--- src/rtl/usb2_ep_bufctl.sv ---
// usb2_ep_bufctl: ping-pong packet buffer for one USB2 endpoint,
// backed by a 1024x8 RAM split into two 512-byte halves.
module usb2_ep_bufctl (
   input  logic       clk,
   input  logic       reset_n,
   input  logic       in_valid,
   input  logic [7:0] in_data,
   input  logic       in_last,
   input  logic       in_abort,
   output logic       in_ready,
   output logic       out_valid,
   output logic [7:0] out_data,
   output logic       out_last,
   input  logic       out_ready,
   output logic       ram_wr_we,
   output logic [9:0] ram_wr_adr,
   output logic [7:0] ram_wr_dat,
   output logic [9:0] ram_rd_adr,
   input  logic [7:0] ram_rd_dat,
   output logic [1:0] pkt_cnt,
   output logic       err_ovf
);

   typedef enum logic {IDLE, STREAM} rd_state_t;

   logic [1:0] full, full_nxt;
   logic [9:0] len0, len1, len_cur;
   logic       wr_sel, wr_sel_nxt;
   logic [9:0] wr_cnt, wr_cnt_nxt;
   logic       drop, drop_nxt;
   logic       rd_sel, rd_sel_nxt;
   logic [8:0] rd_idx, rd_idx_nxt;
   rd_state_t  state, state_nxt;

   logic accept;
   logic room;
   logic commit;
   logic ovf;
   logic hs;
   logic last_hs;

   assign in_ready   = ~full[wr_sel];
   assign accept     = in_valid & in_ready & ~in_abort;
   assign room       = ~wr_cnt[9];
   assign ram_wr_we  = accept & room & ~drop;
   assign ram_wr_adr = {wr_sel, wr_cnt[8:0]};
   assign ram_wr_dat = in_data;
   assign commit     = ram_wr_we & in_last;
   // a last byte that could not be stored closes an oversize packet
   assign ovf        = accept & in_last & ~ram_wr_we;

   always_comb begin
      wr_cnt_nxt = wr_cnt;
      drop_nxt   = drop;
      wr_sel_nxt = wr_sel;
      unique case (1'b1)
         in_abort: begin
            wr_cnt_nxt = '0;
            drop_nxt   = 1'b0;
         end
         accept & in_last: begin
            wr_cnt_nxt = '0;
            drop_nxt   = 1'b0;
            wr_sel_nxt = wr_sel ^ commit;
         end
         ram_wr_we & ~in_last: begin
            wr_cnt_nxt = wr_cnt + 10'd1;
         end
         accept & ~in_last & ~ram_wr_we: begin
            drop_nxt = 1'b1;
         end
         default: begin
         end
      endcase
   end

   assign len_cur    = rd_sel ? len1 : len0;
   assign out_valid  = (state == STREAM);
   assign out_last   = out_valid & ({1'b0, rd_idx} == len_cur - 10'd1);
   assign out_data   = ram_rd_dat;
   assign hs         = out_valid & out_ready;
   assign last_hs    = hs & out_last;
   assign rd_sel_nxt = rd_sel ^ last_hs;
   assign rd_idx_nxt = last_hs ? 9'd0 : rd_idx + 9'(hs);
   // the RAM answers one clock later, so present the next index now
   assign ram_rd_adr = {rd_sel_nxt, rd_idx_nxt};

   always_comb begin
      full_nxt = full;
      if (commit) begin
         full_nxt[wr_sel] = 1'b1;
      end
      if (last_hs) begin
         full_nxt[rd_sel] = 1'b0;
      end
   end

   always_comb begin
      state_nxt = state;
      unique case (state)
         IDLE: begin
            if (full[rd_sel]) begin
               state_nxt = STREAM;
            end
         end
         STREAM: begin
            if (last_hs) begin
               state_nxt = full[~rd_sel] ? STREAM : IDLE;
            end
         end
      endcase
   end

   assign pkt_cnt = 2'(full[0]) + 2'(full[1]);

   always_ff @(posedge clk or negedge reset_n) begin
      if (!reset_n) begin
         full    <= '0;
         len0    <= '0;
         len1    <= '0;
         wr_sel  <= 1'b0;
         wr_cnt  <= '0;
         drop    <= 1'b0;
         rd_sel  <= 1'b0;
         rd_idx  <= '0;
         state   <= IDLE;
         err_ovf <= 1'b0;
      end else begin
         full    <= full_nxt;
         wr_sel  <= wr_sel_nxt;
         wr_cnt  <= wr_cnt_nxt;
         drop    <= drop_nxt;
         rd_sel  <= rd_sel_nxt;
         rd_idx  <= rd_idx_nxt;
         state   <= state_nxt;
         err_ovf <= ovf;
         if (commit & ~wr_sel) begin
            len0 <= wr_cnt + 10'd1;
         end
         if (commit & wr_sel) begin
            len1 <= wr_cnt + 10'd1;
         end
      end
   end

endmodule

--- config.mk ---
export PLATFORM = asap7
export DESIGN_NAME = usb2_ep_bufctl
export DESIGN_NICKNAME = d
export VERILOG_FILES = /design/src/rtl/usb2_ep_bufctl.sv
export SDC_FILE = /design/constraint.sdc
export NUM_CORES = 1
export LEC_CHECK = 0
export BUFFER_PORTS_ARGS = -buffer_cell BUFx2_ASAP7_75t_R
export CORE_UTILIZATION = 40
export CORNER = WC
export CTS_BUF_LIST = BUFx4_ASAP7_75t_R BUFx8_ASAP7_75t_R BUFx16f_ASAP7_75t_R
export DETAILED_ROUTE_END_ITERATION = 16
export PLACE_DENSITY = 0.63
export SKIP_CTS_REPAIR_TIMING = 1
export SYNTH_ARGS = -nofsm -noshare
export SYNTH_HDL_FRONTEND = slang
export SYNTH_SLANG_ARGS = --single-unit
--- constraint.sdc ---
# times in ps, capacitances in fF
create_clock -name clk -period 840 [get_ports clk]
set_input_delay 126 -clock clk [delete_from_list [all_inputs] [get_ports clk]]
set_output_delay 126 -clock clk [all_outputs]
set_load 5 [all_outputs]
==> impl_metrics.yaml, run 1 <==
sta:
  slew_viol_final: 0
  whs_ps: 52.9
  finClkSkew_ps: 5.56
  rsz0062_at_grt: "no"
  fin_crit_ps: 808
  max_freq_ghz: 1.24
  setup_viol: 0
  hold_viol_final: 0
  worst_pin_slew_ps: 183
  slew_headroom: 0.429
  final.period_utilization: 0.962
die:
  core-area_um2: 101
  start_util: 0.408
  die_x_um: 12.1
  io_pins: 65
  die_area_um2: 148
  die_h_um: 12.1
  std_cell_rows: 37
logic_synthesis:
  yosysUniqueCellTypes: 33
  avgSynthCellArea_um2: 0.141
  synth.yosys.seq_area_share: 0.424
  synth_cells: 291
  ys_warn_count: 1
  synthesis.area_um2: 41.2
  ys_seq_elements: 46
grt:
  grt_pass1_vias: 2299
  grt_pass1_wl_mm: 1.08
  grt_overflow_total: 0
  grt_use_total: 0.0556
  grt_max_degree: 28
setup_path:
  crit_required_ps: 714
  worstPathArrival_ps: 682
  start_kind: "flip-flop"
  r2r_slack_ps: 265
  r2r-start: "rd_sel$_DFF_PN0_"
  worstSetupEndpointType: "output pin"
  r2r-end: "rd_idx[5]$_DFF_PN0_"
  r2r_cells: 9
  path_max_fanout: 10
  worstSetupPathType: "flip-flop to output pin"
pwr:
  p_leak_nw: 534
  ir_drop_uv: 1640
  power.density_nw_per_um2: 2670
drt:
  wl_m4_um: 52
  first_pass_iters: 2
  vias: 2502
  wl_m3_um: 303
  viasPerCell: 5.99
  finalWirelength_um: 665
  drt_iter0_drc: 49
  wire_per_inst_um: 1.59
  wl_m2_um: 287
  ant_nets: 0
  drc: 0
final_layout:
  fillers: 538
  finalInstanceArea_um2: 46.0
  layout_common_cells: "DFFASRHQNx1 (46), TIEHIx1 (46), BUFx2 (35)"
  antenna_cells: 0
  nNetsFinal: 365
  area_growth_pct: 11.6
  drive_gt1_frac: 0.384
cts:
  cts-root-buf: "BUFx4"
  cts_tree: "built"
  clockBufferDepth: 2
  cts.clk_slew.worst_paths_ps: 40
  numCtsBuffers: 5
  clkLatencyLatePin_ps: 83
  cts_htree_levels: 2
  clkSinkCount: 46
hold_path:
  hold_path_class: "primary input to async pin"
placement:
  dpl_cell_area_um2: 45.0
  place_congestion: 0.510
  hpwl_um: 512
  port_buffers: 32
status:
  status: "completed"
flow_run:
  max_cap_violations: 0
[stage by stage]
| stage | total power [mW] | setup slack, ps | std cells | utilization | setup TNS (ps) |
|---|---|---|---|---|---|
| 6_report | 0.123 | 32.0 | 418 | 0.456 | 0 |
| 4_1_cts | 0.124 | -32.9 | 416 | 0.453 | -226 |
| 2_1_floorplan | 0.0907 | 161 | 336 | - | 0 |
| 3_5_place_dp | 0.0971 | 65.7 | 408 | 0.446 | 0 |
| 5_1_grt | 0.128 | 7.69 | 418 | 0.456 | 0 |
| 3_3_place_gp | 0.0969 | 77.3 | 408 | 0.446 | 0 |
[kinds of logic after synthesis]
kind of cell,synth area share
AOI/OAI and AO/OA,0.167
xor gates and xnor gates,0.111
buffers and inverters,0.0977
DFF,0.424
other,0.00106
and+or+nand+nor,0.199
[worst max-delay path, cell delays in order (launching register included)]
cell         delay (ps)
DFFASRHQNx1         115
BUFx6f               44
AND2x2               32
AO33x2               58
AND3x1               54
XNOR2x1              38
AND4x1               46
AND4x2               74
NAND2x2              41
AO22x2               51
BUFx2                43
[area by class of cell]
type                       instances  area [um2]  area share
multi-input combinational        182        19.7       0.428
sequential                        46        17.4       0.379
timing repair buffer              36        2.70      0.0587
tap                               74        2.16      0.0470
tie                               46        2.01      0.0438
inverter                          26        1.20      0.0260
clock buffer                       6       0.612      0.0133
clock inverter                     2       0.160     0.00349
[sequential cells by signal, indices dropped and copies added (netlist names)]
| signal | flops |
|---|---|
| out_valid | 1 |
| full | 2 |
| drop | 1 |
| wr_cnt | 10 |
| len1 | 10 |
| wr_sel | 1 |
| rd_sel | 1 |
| rd_idx | 9 |
| len0 | 10 |
| err_ovf | 1 |
[worst max-delay path by stage]
stage | from | to | slack, ps
after global placement | rd_sel$_DFF_PN0_ | ram_rd_adr[2] | 77
after global routing | rd_sel$_DFF_PN0_ | ram_rd_adr[2] | 8
after floorplan | rd_sel$_DFF_PN0_ | ram_rd_adr[9] | 161
after detailed placement | rd_sel$_DFF_PN0_ | ram_rd_adr[2] | 66
final | rd_sel$_DFF_PN0_ | ram_rd_adr[2] | 32
after CTS | rd_sel$_DFF_PN0_ | ram_rd_adr[2] | -33
[Yosys cell counts (all sizes together)]
library cell,number,share of area
TIEHI,1,0.0011
OR4,2,0.0050
OA211,1,0.0028
OA21,24,0.059
OR3,9,0.019
DFFASRHQN,46,0.42
AND3,13,0.028
BUF,36,0.069
XNOR2,15,0.060
NOR2,3,0.0064
AND2,25,0.053
AO33,1,0.0035
INV,26,0.029
AOI21,1,0.0028
OR2,5,0.011
OAI21,8,0.023
AND4,5,0.012
NAND2,27,0.060
AO22,1,0.0035
NOR3,1,0.0039
XOR2,13,0.051
AO21,19,0.041
OAI22,9,0.032
[routing by layer]
layer / GRT usage / share of wire / vias to the layer above
M5: 0.0150 / 0.033 / 0
M3: 0.102 / 0.46 / 101
M1: - / - / 974
M2: 0.136 / 0.43 / 1374
M7: 0 / 0 / -
M4: 0.0215 / 0.078 / 53
M6: 0 / 0 / 0
[power breakdown]
group / switching [mW] / leakage [nW] / internal [mW]
logic: 0.0209 / 402 / 0.0215
registers: 0.00584 / 120 / 0.0465
clock network: 0.0166 / 12.4 / 0.0110
total: 0.0434 / 534 / 0.0789
Power figures use the tool's default switching activity.
==> inputs of run 2 (changes only) <==
--- a/config.mk
+++ b/config.mk
@@ -6,11 +6,11 @@
 export NUM_CORES = 1
 export LEC_CHECK = 0
 export BUFFER_PORTS_ARGS = -buffer_cell BUFx2_ASAP7_75t_R
-export CORE_UTILIZATION = 40
+export CORE_UTILIZATION = 56
 export CORNER = WC
 export CTS_BUF_LIST = BUFx4_ASAP7_75t_R BUFx8_ASAP7_75t_R BUFx16f_ASAP7_75t_R
 export DETAILED_ROUTE_END_ITERATION = 16
-export PLACE_DENSITY = 0.63
+export PLACE_DENSITY = 0.82
 export SKIP_CTS_REPAIR_TIMING = 1
 export SYNTH_ARGS = -nofsm -noshare
 export SYNTH_HDL_FRONTEND = slang
==> impl_metrics.yaml, run 2 (synthesis gave the netlist of run 1 again) <==
status:
  status: "completed"
hold_path:
  hold_path_class: "primary input to async pin"
final_layout:
  area_growth_pct: 11.5
  drive_gt1_frac: 0.393
  nNetsFinal: 370
  utilization: 0.643
  reg.largest.list: "len0: 10 flops, len1: 10 flops, wr_cnt: 10 flops"
  antenna_cells: 0
  layout_common_cells: "DFFASRHQNx1 (46), TIEHIx1 (46), BUFx2 (40)"
  finalInstanceArea_um2: 45.9
  final_cell_count_no_fill: 411
setup_path:
  r2r-end: "rd_sel$_DFF_PN0_"
  path_max_fanout: 10
  crit_required_ps: 714
  worstPathArrival_ps: 696
  worstSetupEndpointType: "output pin"
  r2r_cells: 9
  r2r_slack_ps: 262
  r2r-start: "rd_sel$_DFF_PN0_"
  worstSetupPathType: "flip-flop to output pin"
  start_kind: "flip-flop"
drt:
  vias: 2566
  drc: 0
  ant_nets: 0
  first_pass_iters: 4
  wire_per_inst_um: 1.58
  finalWirelength_um: 650
  drt_iter0_drc: 46
  wl_m4_um: 53
  wl_m3_um: 319
  wl_m2_um: 248
  viasPerCell: 6.24
pwr:
  ir_drop_uv: 1270
  power.density_nw_per_um2: 2670
  p_leak_nw: 543
  total_power_uw: 123
sta:
  finClkSkew_ps: 6.43
  rsz0062_at_grt: "no"
  slew_headroom: 0.403
  worst_pin_slew_ps: 191
  fin_crit_ps: 822
  max_freq_ghz: 1.22
  final.period_utilization: 0.979
  setup_viol: 0
  finalSetupTns_ps: 0
  hold_viol_final: 0
  slew_viol_final: 0
die:
  io_pins: 65
  die_x_um: 10.6
  core-area_um2: 71.4
  start_util: 0.577
  die_h_um: 10.6
  die_area_um2: 112
  std_cell_rows: 31
grt:
  grt_overflow_total: 0
  grt_pass1_vias: 2343
  grt_pass1_wl_mm: 1.06
  grt_max_degree: 30
  grt_use_total: 0.0733
cts:
  clockBufferDepth: 2
  clkLatencyLatePin_ps: 83
  cts_htree_levels: 2
  cts.clk_slew.worst_paths_ps: 40
  numCtsBuffers: 5
  cts-root-buf: "BUFx4"
  clkSinkCount: 46
  cts_tree: "built"
placement:
  place_congestion: 0.550
  hpwl_um: 498
  port_buffers: 32
  placed_cells: 396
  dpl_cell_area_um2: 44.6
flow_run:
  max_cap_violations: 0
-- run 2: changes by cell type in the layout (fill, tap and decap cells not counted), sizes merged --
cell / delta
BUF: +5
-- run 2: power by group --
| group | internal (mW) | total (mW) | switching [mW] |
|---|---|---|---|
| registers | 0.0465 | 0.0526 | 0.00601 |
| clock network | 0.0110 | 0.0270 | 0.0160 |
| logic | 0.0215 | 0.0430 | 0.0211 |
| total | 0.0789 | 0.123 | 0.0431 |
-- run 2: worst max-delay path, cell delays in order, from the launching register on --
cell         delay, ps
DFFASRHQNx1        138
BUFx2               61
AND2x2              35
AO21x1              40
XOR2x2              56
XNOR2x1             32
AND4x1              46
AND4x2              73
NAND2x2             38
AO22x2              50
BUFx2               43
-- run 2: worst max path at each step --
stage,cells after the start,start,slack (ps),to
CTS,9,rd_sel$_DFF_PN0_,-19,ram_rd_adr[2]
detailed placement,9,rd_sel$_DFF_PN0_,79,ram_rd_adr[2]
finish,10,rd_sel$_DFF_PN0_,18,ram_rd_adr[2]
global placement,9,rd_sel$_DFF_PN0_,87,ram_rd_adr[2]
global route,10,rd_sel$_DFF_PN0_,4,ram_rd_adr[2]
floorplan,11,rd_sel$_DFF_PN0_,161,ram_rd_adr[9]
-- run 2: per-layer routing --
metal | vias to the layer above | track usage
M1 | 986 | -
M2 | 1406 | 0.158
M3 | 120 | 0.148
M4 | 48 | 0.0277
M5 | 6 | 0.0239
M6 | 0 | 0.00176
M7 | - | 0
-- run 2: layout make-up --
type | instances | area [um2]
Clock inverter | 2 | 0.160
Tap cell | 62 | 1.81
Inverter | 26 | 1.20
Sequential cell | 46 | 17.4
Timing Repair Buffer | 41 | 3.00
Fill cell | 369 | 25.5
Clock buffer | 6 | 0.612
Tie cell | 46 | 2.01
Multi-Input combinational cell | 182 | 19.7
-- run 2: through the flow --
step | hold slack, ps | setup WS [ps]
floorplan | 84.9 | 161
global placement | 86.8 | 87.0
detailed placement | 88.3 | 78.6
CTS | 50.9 | -18.8
global route | 50.3 | 3.72
finish | 49.6 | 18.0
==> inputs of run 3 (changes only) <==
--- a/config.mk
+++ b/config.mk
@@ -6,11 +6,11 @@
 export NUM_CORES = 1
 export LEC_CHECK = 0
 export BUFFER_PORTS_ARGS = -buffer_cell BUFx2_ASAP7_75t_R
-export CORE_UTILIZATION = 56
+export CORE_UTILIZATION = 27
 export CORNER = WC
 export CTS_BUF_LIST = BUFx4_ASAP7_75t_R BUFx8_ASAP7_75t_R BUFx16f_ASAP7_75t_R
 export DETAILED_ROUTE_END_ITERATION = 16
-export PLACE_DENSITY = 0.82
+export PLACE_DENSITY_LB_ADDON = 0.2
 export SKIP_CTS_REPAIR_TIMING = 1
 export SYNTH_ARGS = -nofsm -noshare
 export SYNTH_HDL_FRONTEND = slang
==> impl_metrics.yaml, run 3 (synthesis gave the netlist of run 1 again) <==
status:
  status: "completed"
setup_path:
  crit_required_ps: 714
  start_kind: "flip-flop"
  r2r-start: "rd_sel$_DFF_PN0_"
  critPathLaunch: "rd_sel$_DFF_PN0_"
  worstSetupEndpointType: "output pin"
  path_max_fanout: 15
  worstPathArrival_ps: 680
  worstSetupPathType: "flip-flop to output pin"
cts:
  cts-root-buf: "BUFx4"
  clkLatencyLatePin_ps: 84
  cts_htree_levels: 2
  cts.clk_slew.worst_paths_ps: 39
  clkSinkCount: 46
  clockBufferDepth: 2
  numCtsBuffers: 5
  cts_tree: "built"
pwr:
  p_leak_nw: 531
  clockPowerShare: 0.224
  pwr-share-comb: 0.348
  p_int_uw: 78.9
  net-switching-power_uw: 43.9
  ir_drop_uv: 792
  total_power_uw: 123
  seqPwrFrac: 0.428
  power.density_nw_per_um2: 2670
  switching_share: 0.356
die:
  die_h_um: 14.3
  die_x_um: 14.3
  std_cell_rows: 45
  start_util: 0.275
  core-area_um2: 150
  die_area_um2: 206
  io_pins: 65
sta:
  max_freq_ghz: 1.24
  rsz0062_at_grt: "no"
  slew_headroom: 0.285
  hold_viol_final: 0
  fin_crit_ps: 806
  fin_ws_ps: 34.3
  slew_viol_final: 0
  final.period_utilization: 0.959
  finClkSkew_ps: 6.15
  setup_viol: 0
  worst_pin_slew_ps: 229
  whs_ps: 42.0
final_layout:
  utilization: 0.309
  reg.largest.list: "len0: 10 flops, len1: 10 flops, wr_cnt: 10 flops"
  layout_common_cells: "DFFASRHQNx1 (46), TIEHIx1 (46), BUFx2 (33)"
  nNetsFinal: 363
  antenna_cells: 0
  drive_gt1_frac: 0.380
  fillers: 696
  area_growth_pct: 12.4
placement:
  hpwl_um: 556
  port_buffers: 32
  place_congestion: 0.521
  pre_cts_ws_ps: 83.3
drt:
  finalWirelength_um: 732
  ant_nets: 0
  drt_iter0_drc: 68
  drc: 0
  viasPerCell: 5.77
  wl_m3_um: 328
  wl_m2_um: 339
  wire_per_inst_um: 1.69
  wl_m4_um: 40
  vias: 2493
  first_pass_iters: 3
grt:
  grt_pass1_vias: 2278
  grt_max_degree: 34
  grt_pass1_wl_mm: 1.17
  grt_overflow_total: 0
  grt_use_total: 0.0442
flow_run:
  max_cap_violations: 0
hold_path:
  hold_path_class: "primary input to async pin"
## run 3: changes by cell type in the layout (fill, tap and decap cells not counted)
cell	previous run	this run
BUFx6f	0	1
BUFx2	40	33
BUFx3	1	0
## run 3: metrics by stage
stage,instances,setup TNS [ps],cell area (um2)
4_1_cts,432,-104,46.2
6_report,432,0,46.3
2_1_floorplan,336,0,43.1
3_3_place_gp,424,0,45.4
3_5_place_dp,424,0,45.4
5_1_grt,432,0,46.3
## run 3: final cells by class
| cell class | count | area, um2 | share of cell area |
|---|---|---|---|
| clock buffer | 6 | 0.612 | 0.0132 |
| clock inverter | 2 | 0.160 | 0.00347 |
| inverter | 26 | 1.20 | 0.0258 |
| multi-input combinational | 182 | 19.7 | 0.425 |
| sequential | 46 | 17.4 | 0.377 |
| tap | 90 | 2.62 | 0.0567 |
| tie | 46 | 2.01 | 0.0435 |
| timing repair buffer | 34 | 2.55 | 0.0551 |
## run 3: power by group through the flow
stage | combinational [mW] | clock (mW) | sequential [mW]
floorplan | 0.0378 | 0 | 0.0529
global placement | 0.0432 | 0 | 0.0543
detailed placement | 0.0433 | 0 | 0.0544
global route | 0.0449 | 0.0301 | 0.0535
finish | 0.0429 | 0.0276 | 0.0529
CTS | 0.0434 | 0.0285 | 0.0530
## run 3: path summary, 6_finish.rpt
| check | endpoint | slack [ps] | cells after the start |
|---|---|---|---|
| max | ram_rd_adr[2] | 34 | 10 |
| min | rd_idx[8]$_DFF_PN0_ | 42 | 1 |
| max reg2reg | rd_idx[3]$_DFF_PN0_ | 264 | 9 |
| min reg2reg | wr_cnt[3]$_DFFE_PN0P_ | 88 | 1 |
| max in group asynchronous | drop$_DFFE_PN0P_ | 625 | 2 |
| min in group clk | err_ovf$_DFF_PN0_ | 63 | 2 |
## run 3: metal layers
| metal | share of wire | global-route usage |
|---|---|---|
| M5 | 0.031 | 0.0129 |
| M6 | 0 | 0.000929 |
| M2 | 0.46 | 0.110 |
| M3 | 0.45 | 0.0773 |
| M7 | 0 | 0 |
| M4 | 0.055 | 0.0171 |
## run 3: critical path: stages (launching register included)
cell	delay, ps
DFFASRHQNx1	109
BUFx6f	45
AND2x2	36
AO33x2	57
AND3x1	53
XNOR2x1	38
AND4x1	47
AND4x2	74
NAND2x2	39
AO22x2	50
BUFx2	43
